<file path="src/rtl/start_done_sequencer.sv">
// Start/done handshake sequencer: issues PULSE_W-cycle start pulses, waits for each done rising edge,
// and ends a run after run_len starts (0 = free-run). Define SEQ_TIMEOUT_EN to compile in the WAIT watchdog.
module start_done_sequencer #(
  parameter int COUNT_W     = 8,
  parameter int PULSE_W     = 2,
  parameter int TIMEOUT_CYC = 256
) (
  input  logic               clk,
  input  logic               rst_n,
  input  logic               enable,
  input  logic               done,
  input  logic [COUNT_W-1:0] run_len,
  output logic               start,
  output logic [COUNT_W-1:0] count,
  output logic               busy,
  output logic               run_done,
  output logic               timeout
);

  localparam int             PC_W    = $clog2(PULSE_W + 1);
  localparam logic [PC_W-1:0] PC_LOAD = PC_W'(PULSE_W);

  typedef enum logic [1:0] {
    IDLE  = 2'd0,
    START = 2'd1,
    WAIT  = 2'd2
  } state_t;

  state_t             state;
  logic               done_q;
  logic [COUNT_W-1:0] len_r;
  logic [PC_W-1:0]    pcnt;
  logic               done_rise;
  logic               go_on;
  logic               wd_hit;

  if (PULSE_W < 1 || TIMEOUT_CYC < 1) begin : g_param_check
    $error("start_done_sequencer: PULSE_W and TIMEOUT_CYC must be >= 1");
  end

  assign done_rise = done & ~done_q;
  assign go_on     = enable && ((len_r == '0) || (count != len_r));

`ifdef SEQ_TIMEOUT_EN
  localparam int              WD_W    = $clog2(TIMEOUT_CYC + 1);
  localparam logic [WD_W-1:0] WD_LAST = WD_W'(TIMEOUT_CYC - 1);

  logic [WD_W-1:0] wd;
  logic            timeout_r;

  assign wd_hit  = (wd == WD_LAST);
  assign timeout = timeout_r;

  // Watchdog runs only while waiting; it is held at zero in every other state so WAIT always starts from 0.
  always_ff @(posedge clk or negedge rst_n) begin
    if (!rst_n) begin
      wd        <= '0;
      timeout_r <= 1'b0;
    end else begin
      if (state == IDLE && enable)
        timeout_r <= 1'b0;
      else if (state == WAIT && !done_rise && wd_hit)
        timeout_r <= 1'b1;
      if (state == WAIT)
        wd <= wd + 1'b1;
      else
        wd <= '0;
    end
  end
`else
  assign wd_hit  = 1'b0;
  assign timeout = 1'b0;
`endif

  always_ff @(posedge clk or negedge rst_n) begin
    if (!rst_n) begin
      state    <= IDLE;
      done_q   <= 1'b0;
      len_r    <= '0;
      pcnt     <= '0;
      count    <= '0;
      start    <= 1'b0;
      busy     <= 1'b0;
      run_done <= 1'b0;
    end else begin
      done_q   <= done;
      run_done <= 1'b0;
      unique case (state)
        IDLE: begin
          if (enable) begin
            len_r <= run_len;
            count <= COUNT_W'(1);
            pcnt  <= PC_LOAD;
            start <= 1'b1;
            busy  <= 1'b1;
            state <= START;
          end
        end
        START: begin
          // done edges seen here are deliberately dropped; completion must rise again in WAIT
          if (pcnt == PC_W'(1)) begin
            start <= 1'b0;
            state <= WAIT;
          end else begin
            pcnt <= pcnt - 1'b1;
          end
        end
        WAIT: begin
          if (done_rise) begin
            if (go_on) begin
              count <= count + 1'b1;
              pcnt  <= PC_LOAD;
              start <= 1'b1;
              state <= START;
            end else begin
              busy     <= 1'b0;
              run_done <= 1'b1;
              state    <= IDLE;
            end
          end else if (wd_hit) begin
            busy  <= 1'b0;
            state <= IDLE;
          end
        end
        default: begin
          start <= 1'b0;
          busy  <= 1'b0;
          state <= IDLE;
        end
      endcase
    end
  end

endmodule

</file>
<file path="config.mk">
export PLATFORM = ihp-sg13g2
export DESIGN_NAME = start_done_sequencer
export DESIGN_NICKNAME = d
export VERILOG_FILES = /design/src/rtl/start_done_sequencer.sv
export SDC_FILE = /design/constraint.sdc
export NUM_CORES = 1
export LEC_CHECK = 0
export BUFFER_PORTS_ARGS = -buffer_cell sg13g2_buf_4
export CORE_MARGIN = 22
export CORE_UTILIZATION = 40
export DETAILED_ROUTE_END_ITERATION = 7
export MAX_ROUTING_LAYER = Metal4
export PLACE_DENSITY_LB_ADDON = 0.3
export SYNTH_ARGS = -nofsm -noshare
export SYNTH_HDL_FRONTEND = slang
export SYNTH_SLANG_ARGS = --single-unit
</file>
<file path="constraint.sdc">
create_clock -name clk -period 2.2 [get_ports clk]
set_input_delay 0.33 -clock clk [delete_from_list [all_inputs] [get_ports clk]]
set_output_delay 0.33 -clock clk [all_outputs]
set_load 0.01 [all_outputs]
</file>
* Yosys cells after proc, flatten, opt, wreduce, memory -nomap -nowiden
Cells that the tools add are included. W data, S select, Z words.
Word-level totals: register bits 24, word-level logic and storage cells 60, input port bits 12
Cells by class: equality and inequality tests 10, multiplexer cells 25, bitwise gates (word level) 3, $add $sub $neg 2, reductions and logical operators 12
Operator list (count):
- $mux W8 | 3
- $pmux W8 S2 | 1
- $mux W2 | 7
- $ne A2 B2 Y1 const B | 6
- $pmux W2 S3 | 2
- $reduce_and A4 Y1 | 3
- $mux W1 | 10
- $add A8 B1 Y8 const B | 1
- $logic_not A8 Y1 | 1
- $ne A8 B8 Y1 | 1
- $pmux W1 S3 | 2
- $reduce_and A5 Y1 | 1
- $eq A2 B1 Y1 const B | 2
- $reduce_and A3 Y1 | 1
- $reduce_bool A3 Y1 | 1
- $eq A2 B2 Y1 const B | 1
- $logic_not A2 Y1 | 1
- $not A1 Y1 | 2
- $reduce_and A2 Y1 | 1
- $reduce_bool A2 Y1 | 1
- $sub A2 B1 Y2 const B | 1
- $and A1 B1 Y1 | 1
- $logic_and A1 B1 Y1 | 1
- $logic_or A1 B1 Y1 | 1

* Longest topological paths before layout
Gate-level depths: netlist (run 1).
depth after elaboration 6, depth in mapped cells 6, gate-level depth less buffers 5

* Least setup slack after synthesis (run 1)
No wires, ideal clock.
kind register to register, from register count[4], to register count[2], arrival 0.913 ns, clock period less this slack 1.040 ns, required time 2.073 ns, setup slack 1.160 ns, path buffers 1, stages on the path, launching flop included 7, path through dfrbpq_1 > or2_1 > a221oi_1 > nand4_1 > and2_1 > buf_4 > o21ai_1
On the way: cells in the longest elaborated chain, start to end 5
Ends and longest elaborated chain:
- start: declaration | line 14 | output logic [COUNT_W-1:0] count,
- start signal: assignment | line 111 | count <= count + 1'b1;
- $ne A8 B8 Y1 | line 42 | assign go_on = enable && ((len_r == '0) || (count != len_r));
- $logic_or A1 B1 Y1 | line 42
- $logic_and A1 B1 Y1 | line 42
- $ne A2 B2 Y1 (no line)
- $reduce_and A4 Y1 (no line)
No other way between the ends. A chain may end at the register's enable or synchronous reset.

* Worst setup path in the final report (run 1)
from register count[0], to register count[2]
On the way: cells in the longest elaborated chain, start to end 5, elaborated cells on any way between the ends 9, classes of those cells add/sub (1); eq/ne (2); mux (3); reduce/logical (3)
Ends and longest elaborated chain:
- parallel branches: the longest is 5 deep, another holds $add A8 B1 Y8
Parallel ways; which one is timed is not known. The select of a mux whose other input is x is not followed.

==> impl_metrics.ini, run 1 <==
[status]
status = completed

[die]
start_util_pct = 40.6
coreArea_um2 = 5770
die_area_um2 = 14500
n_tap_cell = 0
io_pins = 24
die_h_um = 121
die_x_um = 121
rows = 20

[layout]
n_antenna_cell = 0
fin_util_pct = 47.3
drive_gt1_share_pct = 19.5
regArea_um2 = 1180
fin_nets = 178
syn_to_final_growth_pct = 16.3
multiInputGateArea_um2 = 1040
nFillCells = 335

[grt]
grt_overflow = 0
track_usage_pct = 6.11
grt_max_degree = 9
antenna_found_initial = 0
grt_pass1_wl_um = 6910
grt_pass1_vias = 1100

[worst_setup_path]
path_cells = xor2_1 -> nor4_2 -> nand3_1 -> buf_1 -> a22oi_1 -> o21ai_1
critical_path_arrival_ps = 1360
startpoint_type = flip-flop
crit_fanout = 8
critPathMaxStageDelay_ps = 280
crit_required_ps = 2280
endpoint_kind = flip-flop
cp_num_buf_inv = 1
critPathKind = reg -> reg
cp_top_family = simple AND/OR/NAND/NOR gates
cpMaxStageDelayCell = dfrbpq_1

[synthesis]
synth_cells = 136
synth_flop_cell = dfrbpq_1
syn_area_um2 = 2340
ys_types = 31
synth_area_per_cell_um2 = 17.2
ys_seq_area_share_pct = 50.2
synth_nets = 148
yosys_warnings = 1
ys_ff_latch = 24

[pwr]
ir_drop_v = 0.00158
switchingPower_w = 0.000396
pwr-share-clk_pct = 11.6
sequentialPowerShare_pct = 60.3
p_int_w = 0.00111
leakagePower_nw = 206
swShare_pct = 26.2
cellPowerDensity_nw_per_um2 = 553
p_comb_share_pct = 28.1

[clocking]
cts_tree = done
hold_buffers = 0
cts_root_buf = buf_4
post-cts-setup-buffers = 0
post_cts_resized = 0
h-tree-depth = 2
clkTransAtPathRegs_ps = 40
cts.sinks = 24
clock_latency_ps = 190
cts_buffers = 5
clockBufferDepth = 2

[sta]
max-slew-margin-rel_pct = 90.1
min_period_ps = 1280
drv_fanout = 0
skew_ps = 4.15
fin_tns_setup_ps = 0
fmax_ghz = 0.780
period_share_pct = 58.3
setup_violations = 0
worstMarginPinSlew_ps = 248
maxSlewViolCount = 0
finalHoldViolCount = 0
rsz0062_at_grt = false

[drt]
via_per_inst = 6.49
dr.pass1.iters = 4
wl_metal3_um = 1790
drc = 0
first_iter_violations = 44
drt-metal2-wl_um = 2370
ant_nets = 0
wl_um = 4210
wl_per_cell_um = 25.7
route.vias.total = 1065
wl_metal4_um = 56

[run]
maxCapViolations = 0

[place]
hpwl_um = 3250
place.gp.congestion = 0.579
port-buffer-count = 22

[worst_hold_path]
hold_path_class = in -> reg
## final cells by class
type	instances	area share, %
Clock buffer	5	2.66
Inverter	12	2.40
Multi-Input combinational cell	94	38.3
Sequential cell	24	43.1
Tie cell	1	0.266
Timing Repair Buffer	28	13.3
## synth_stat cells (all sizes together), types with 4 or more instances
cell | instances | area share, %
nor2 | 10 | 3.3
buf | 5 | 2.2
a21oi | 14 | 5.4
mux2 | 8 | 6.2
nand2b | 5 | 2.2
xor2 | 7 | 4.3
nand3 | 5 | 1.9
nand4 | 4 | 1.9
o21ai | 7 | 2.7
a22oi | 8 | 3.7
inv | 12 | 2.8
dfrbpq | 24 | 50
## kinds of logic (layout without fill, tap and decap cells)
logic type                after synthesis  in the layout  synth area share [%]
AOI/OAI and AO/OA                      31             31                  13.1
and+or+nand+nor                        48             48                  20.9
xor gates and xnor gates                7              7                  4.33
buffers and inverters                  17             45                  5.03
muxes                                   8              8                  6.19
other                                   1              1                 0.310
DFF                                    24             24                  50.2
## path summary, 6_finish.rpt
check / start / endpoint / slack, ps / depth (start not counted)
min in group asynchronous: rst_n / state[0] / 320 / 1
min: done / done_q / 230 / 1
max reg2reg: count[0] / count[2] / 920 / 6
max: count[0] / count[2] / 920 / 6
max in group asynchronous: rst_n / count[4] / 1360 / 3
min reg2reg: pcnt[1] / pcnt[1] / 320 / 2
## per-stage QoR
stage	setup slack [ps]	instances	instance area, um2	hold WS, ps	power, W
2_1_floorplan	1160	136	2340	287	0.00120
3_3_place_gp	979	159	2650	304	0.00133
3_5_place_dp	954	159	2650	308	0.00134
4_1_cts	939	164	2730	222	0.00152
5_1_grt	794	164	2730	210	0.00159
6_report	918	164	2730	228	0.00151
## routing by layer
| layer | up-vias | track usage, % | part of all wire (%) |
|---|---|---|---|
| Metal4 | 0 | 0 | 1.3 |
| Metal2 | 489 | 11.9 | 56 |
| Metal5 | - | - | 0 |
| Metal3 | 17 | 6.35 | 42 |
| Metal1 | 559 | - | - |
## power groups by stage
stage	logic, W	registers [W]	clock network [W]
2_1_floorplan	0.000307	0.000890	0
3_3_place_gp	0.000419	0.000913	0
3_5_place_dp	0.000425	0.000917	0
4_1_cts	0.000430	0.000910	0.000181
5_1_grt	0.000469	0.000926	0.000198
6_report	0.000423	0.000910	0.000175
## placed cells by master (no fill, tap or decap), drive strengths merged
cell type,synthesis,routed
nand2b,5,5
nand3b,3,3
a221oi,2,2
tielo,1,1
or2,1,1
nor2b,3,3
nor4,3,3
nand4,4,4
nand3,5,5
or3,1,1
xor2,7,7
a21oi,14,14
buf,5,33
and2,3,3
o21ai,7,7
nor2,10,10
and4,3,3
nand2,3,3
inv,12,12
dfrbpq,24,24
nor3,3,3
and3,1,1
a22oi,8,8
mux2,8,8
## flip-flops by register name, indices dropped and copies added, names as in the netlist
register  cells
count         8
len_r         8
pcnt          2
state         2
busy          1
done_q        1
run_done      1
start         1
Note: power is estimated with default switching activity, not from simulation.
==> run 2: changes to the inputs <==
Clock period 2.2 ns to 1.26 ns, I/O delays scaled along.
==> run 2 against run 1 <==
Routed wire length up 8.0%; flip-flop and latch count unchanged; first-iteration DRC count up 41%; global-route usage up 0.23 points; clock-buffer cell count unchanged; combinational power up 89%; critical path type unchanged; critical endpoint is now count[7]; worst hold slack worse by 140 ps; register-to-register slack worse by 800 ps; cell area up 2.1%; clock skew up 1.0 ps; sequential share of layout area down 0.87 points; largest cell class unchanged; worst setup slack worse by 800 ps.
==> impl_metrics.ini, run 2 (synthesized netlist as in run 1, its figures left out) <==
[drt]
first_iter_violations = 62
wl_metal3_um = 1900
wl_metal4_um = 110
wl_um = 4550
route.vias.total = 1105
drc = 0
via_per_inst = 6.46
wl_per_cell_um = 26.6
ant_nets = 0
dr.pass1.iters = 4
drt-metal2-wl_um = 2540

[layout]
top_regs = count x8, len_r x8
fin_util_pct = 48.2
multiInputGateArea_um2 = 1050
nFillCells = 328
syn_to_final_growth_pct = 18.7
regArea_um2 = 1180
layout_commonest_cell = buf_4
n_antenna_cell = 0
stdcell_count = 171
drive_gt1_share_pct = 20.5
final_cell_mix = buf_4 (27), dfrbpq_1 (24), a21oi_1 (14)
fin_nets = 185

[place]
dpl.cell_count = 164
hpwl_um = 3550
port-buffer-count = 22
place.gp.congestion = 0.575

[die]
die_h_um = 121
die_area_um2 = 14500
die_x_um = 121
start_util_pct = 40.6
n_tap_cell = 0
rows = 20
io_pins = 24
coreArea_um2 = 5770

[clocking]
clock_latency_ps = 190
clockBufferDepth = 2
cts_buffers = 5
hold_buffers = 0
h-tree-depth = 2
cts_tree = done
cts.sinks = 24
clkTransAtPathRegs_ps = 50
cts_root_buf = buf_4

[worst_setup_path]
critPathMaxStageDelay_ps = 240
startpoint_type = flip-flop
endpoint_kind = flip-flop
crit_required_ps = 1330
critical_path_arrival_ps = 1210
cp_top_family = simple AND/OR/NAND/NOR gates
critPathKind = reg -> reg
cpMaxStageDelayCell = and4_1
cp.depth = 6
r2r_cells = 6
path_cells = buf_1 -> and4_1 -> nand4_1 -> nor3_1 -> a22oi_1 -> o21ai_1
cp_num_buf_inv = 1
crit_fanout = 7

[grt]
grt_pass1_vias = 1080
grt_overflow = 0
grt_max_degree = 9
antenna_found_initial = 0
track_usage_pct = 6.34
grt_pass1_wl_um = 7060

[status]
status = completed

[sta]
fin_tns_setup_ps = 0
max-slew-margin-rel_pct = 90.0
setup_violations = 0
worstMarginPinSlew_ps = 250
finalHoldViolCount = 0
min_period_ps = 1140
period_share_pct = 90.5
rsz0062_at_grt = false
skew_ps = 5.18
maxSlewViolCount = 0
drv_fanout = 0
fmax_ghz = 0.877

[worst_hold_path]
holdPathStages = 1
hold_path_class = in -> reg

[pwr]
leakagePower_nw = 203
cellPowerDensity_nw_per_um2 = 960
ir_drop_v = 0.00375
power.total_w = 0.00267

[run]
maxCapViolations = 0
-- run 2: final cells by class --
cell class	instances	share of cell area, %
inverters	12	2.35
multi-input cells	94	37.5
tie cells	1	0.261
clock buffers	5	2.61
repair buffers	35	15.0
flip-flops and latches	24	42.2
-- run 2: through the flow --
stage / worst slack (ps) / area, um2 / hold WS (ps)
4_1_cts: 74.8 / 2770 / 77.1
5_1_grt: 17.8 / 2780 / 68.8
3_5_place_dp: 94.1 / 2690 / 289
2_1_floorplan: 220 / 2340 / 221
6_report: 120 / 2780 / 87.1
3_3_place_gp: 136 / 2690 / 288
-- run 2: final timing paths --
| kind | start | endpoint | slack (ps) |
|---|---|---|---|
| max in group asynchronous | rst_n | pcnt[1] | 750 |
| min reg2reg | pcnt[1] | pcnt[1] | 320 |
| max reg2reg | count[1] | count[7] | 120 |
| min in group asynchronous | rst_n | state[1] | 210 |
| max | count[1] | count[7] | 120 |
| min | done | done_q | 90 |
-- run 2: per-layer routing --
metal / vias to the layer above / GRT usage (%) / part of all wire (%)
Metal1: 570 / - / -
Metal2: 505 / 12.3 / 56
Metal3: 30 / 6.60 / 42
Metal4: 0 / 0 / 2.4
Metal5: - / - / 0
-- run 2: repair_timing --
item,CTS,global route
endpoints found under the setup margin,0,7
resized for setup,0,1
setup buffers,0,2
-- run 2: worst register-to-register path: cells and delay by family, from the launching register on --
family / cells / stage delay [ps]
AND/OR/NAND/NOR: 3 / 540
buffers and inverters: 1 / 150
flip-flops: 1 / 200
AO/OA/AOI/OAI: 2 / 120
-- run 2: report_power, final --
| group | switching, W | total (W) | internal (W) |
|---|---|---|---|
| combinational | 0.000383 | 0.000801 | 0.000417 |
| clock | 0.000163 | 0.000310 | 0.000146 |
| sequential | 0.000164 | 0.00156 | 0.00140 |
==> run 3: changes to the inputs <==
Settings changed: CORE_ASPECT_RATIO set to 1.4.
==> run 3 against run 2 <==
Via count fell by 2.4%; global-route usage down 0.29 points; combinational power is 5.9% lower; final cell count is 2.9% lower; power down 1.1%; flip-flop and latch count did not move; clock-buffer cell count is the same; critical endpoint is now start; highest routed layer unchanged.
==> impl_metrics.ini, run 3 (synthesized netlist as in run 1, its figures left out) <==
[worst_setup_path]
startpoint_type = flip-flop
crit_required_ps = 1330
r2r_slack_ps = 110
critPathKind = reg -> reg
r2r_cells = 6
endpoint_kind = flip-flop
crit_fanout = 8
r2r_end = start
r2r_start = count[0]
critical_path_arrival_ps = 1230

[grt]
grt_pass1_vias = 1057
grt_overflow = 0
track_usage_pct = 6.05
antenna_found_initial = 0
grt_max_degree = 9
grt_pass1_wl_um = 6830

[die]
die_area_um2 = 14600
io_pins = 24
rows = 23
die_x_um = 109
die_h_um = 135
start_util_pct = 41.9
n_tap_cell = 0
coreArea_um2 = 5590

[sta]
finalHoldViolCount = 0
skew_ps = 3.71
finalWorstSetupSlack_ps = 106
fmax_ghz = 0.866
fin_tns_setup_ps = 0
setup_violations = 0
maxSlewViolCount = 0
worstMarginPinSlew_ps = 242
period_share_pct = 91.6
rsz0062_at_grt = false
drv_fanout = 0
min_period_ps = 1150
max-slew-margin-rel_pct = 90.3

[pwr]
p_int_w = 0.00195
leakagePower_nw = 193
cellPowerDensity_nw_per_um2 = 963
sequentialPowerShare_pct = 60.0
switchingPower_w = 0.000691
p_comb_share_pct = 28.5
pwr-share-clk_pct = 11.5
swShare_pct = 26.1
power.total_w = 0.00264
ir_drop_v = 0.00594

[clocking]
h-tree-depth = 2
clkTransAtPathRegs_ps = 40
cts_tree = done
cts_root_buf = buf_4
clock_latency_ps = 190
post-cts-setup-buffers = 0
cts_buffers = 5
clockBufferDepth = 2
cts.sinks = 24

[worst_hold_path]
hold_path_class = in -> reg
holdPathStages = 1
hp-start = done
hold_path_end = done_q

[place]
place.gp.congestion = 0.612
dpl.cell_count = 161
place_ws_ps = 93.4
port-buffer-count = 22
hpwl_um = 3470

[drt]
wl_um = 4300
dr.pass1.iters = 4
first_iter_violations = 107
drc = 0
via_per_inst = 6.49
ant_nets = 0
wl_per_cell_um = 25.9
route.vias.total = 1078

[status]
status = completed

[layout]
layout_commonest_cell = buf_4
top_regs = count x8, len_r x8
stdcell_count = 166
n_antenna_cell = 0
syn_to_final_growth_pct = 17.1
fin_nets = 180
nFillCells = 325
drive_gt1_share_pct = 20.5
final_cell_mix = buf_4 (27), dfrbpq_1 (23), a21oi_1 (14)
regArea_um2 = 1180
multiInputGateArea_um2 = 1050

[run]
maxCapViolations = 0
[run 3: cell types whose count changed in the layout (fill, tap and decap cells not counted), sizes merged]
cell and delta:
buf -5
[run 3: worst max path at each step]
stage,from,to,slack (ps),depth (start not counted)
floorplan,count[4],count[2],220,6
global placement,count[1],count[2],110,5
detailed placement,count[1],count[6],90,5
CTS,count[1],count[6],80,5
global route,count[0],start,6,6
finish,count[0],start,110,6
[run 3: through the flow]
step / hold WS, ps / utilization, % / cell area, um2
after floorplan: 221 / - / 2340
after global placement: 288 / 47.7 / 2670
after detailed placement: 289 / 47.7 / 2670
after CTS: 79.8 / 49.0 / 2740
after global routing: 66.1 / 49.1 / 2750
final: 86.7 / 49.1 / 2750
[run 3: what timing repair did]
action | CTS | global route
hold buffers | 0 | 0
resized for setup | 0 | 2
setup endpoints to repair | 0 | 6
[run 3: power groups by stage]
stage	Clock (W)	Sequential [W]	Combinational [W]
finish	0.000303	0.00159	0.000754
global route	0.000346	0.00161	0.000837
CTS	0.000308	0.00159	0.000759
detailed placement	0	0.00160	0.000757
global placement	0	0.00159	0.000749
floorplan	0	0.00155	0.000536
[run 3: routing by layer]
metal	part of all wire, %	up-vias	wire length, um	track usage (%)
Metal1	-	567	-	-
Metal2	56	487	2400	12.1
Metal3	41	24	1750	6.04
Metal4	3.3	0	143	0
Metal5	0	-	0	-
[run 3: worst max-delay path, stage by stage, from the launching register on]
cell and delay (ps):
dfrbpq_1 290, xor2_1 120, nor4_2 160, nand3_1 110, buf_1 150, and4_1 120, o21ai_1 80
[run 3: layout make-up]
type                       count  area share [%]
clock buffer                   5            2.64
inverter                      12            2.38
multi-input combinational     94            38.1
sequential                    24            42.9
tie                            1           0.264
timing repair buffer          30            13.7
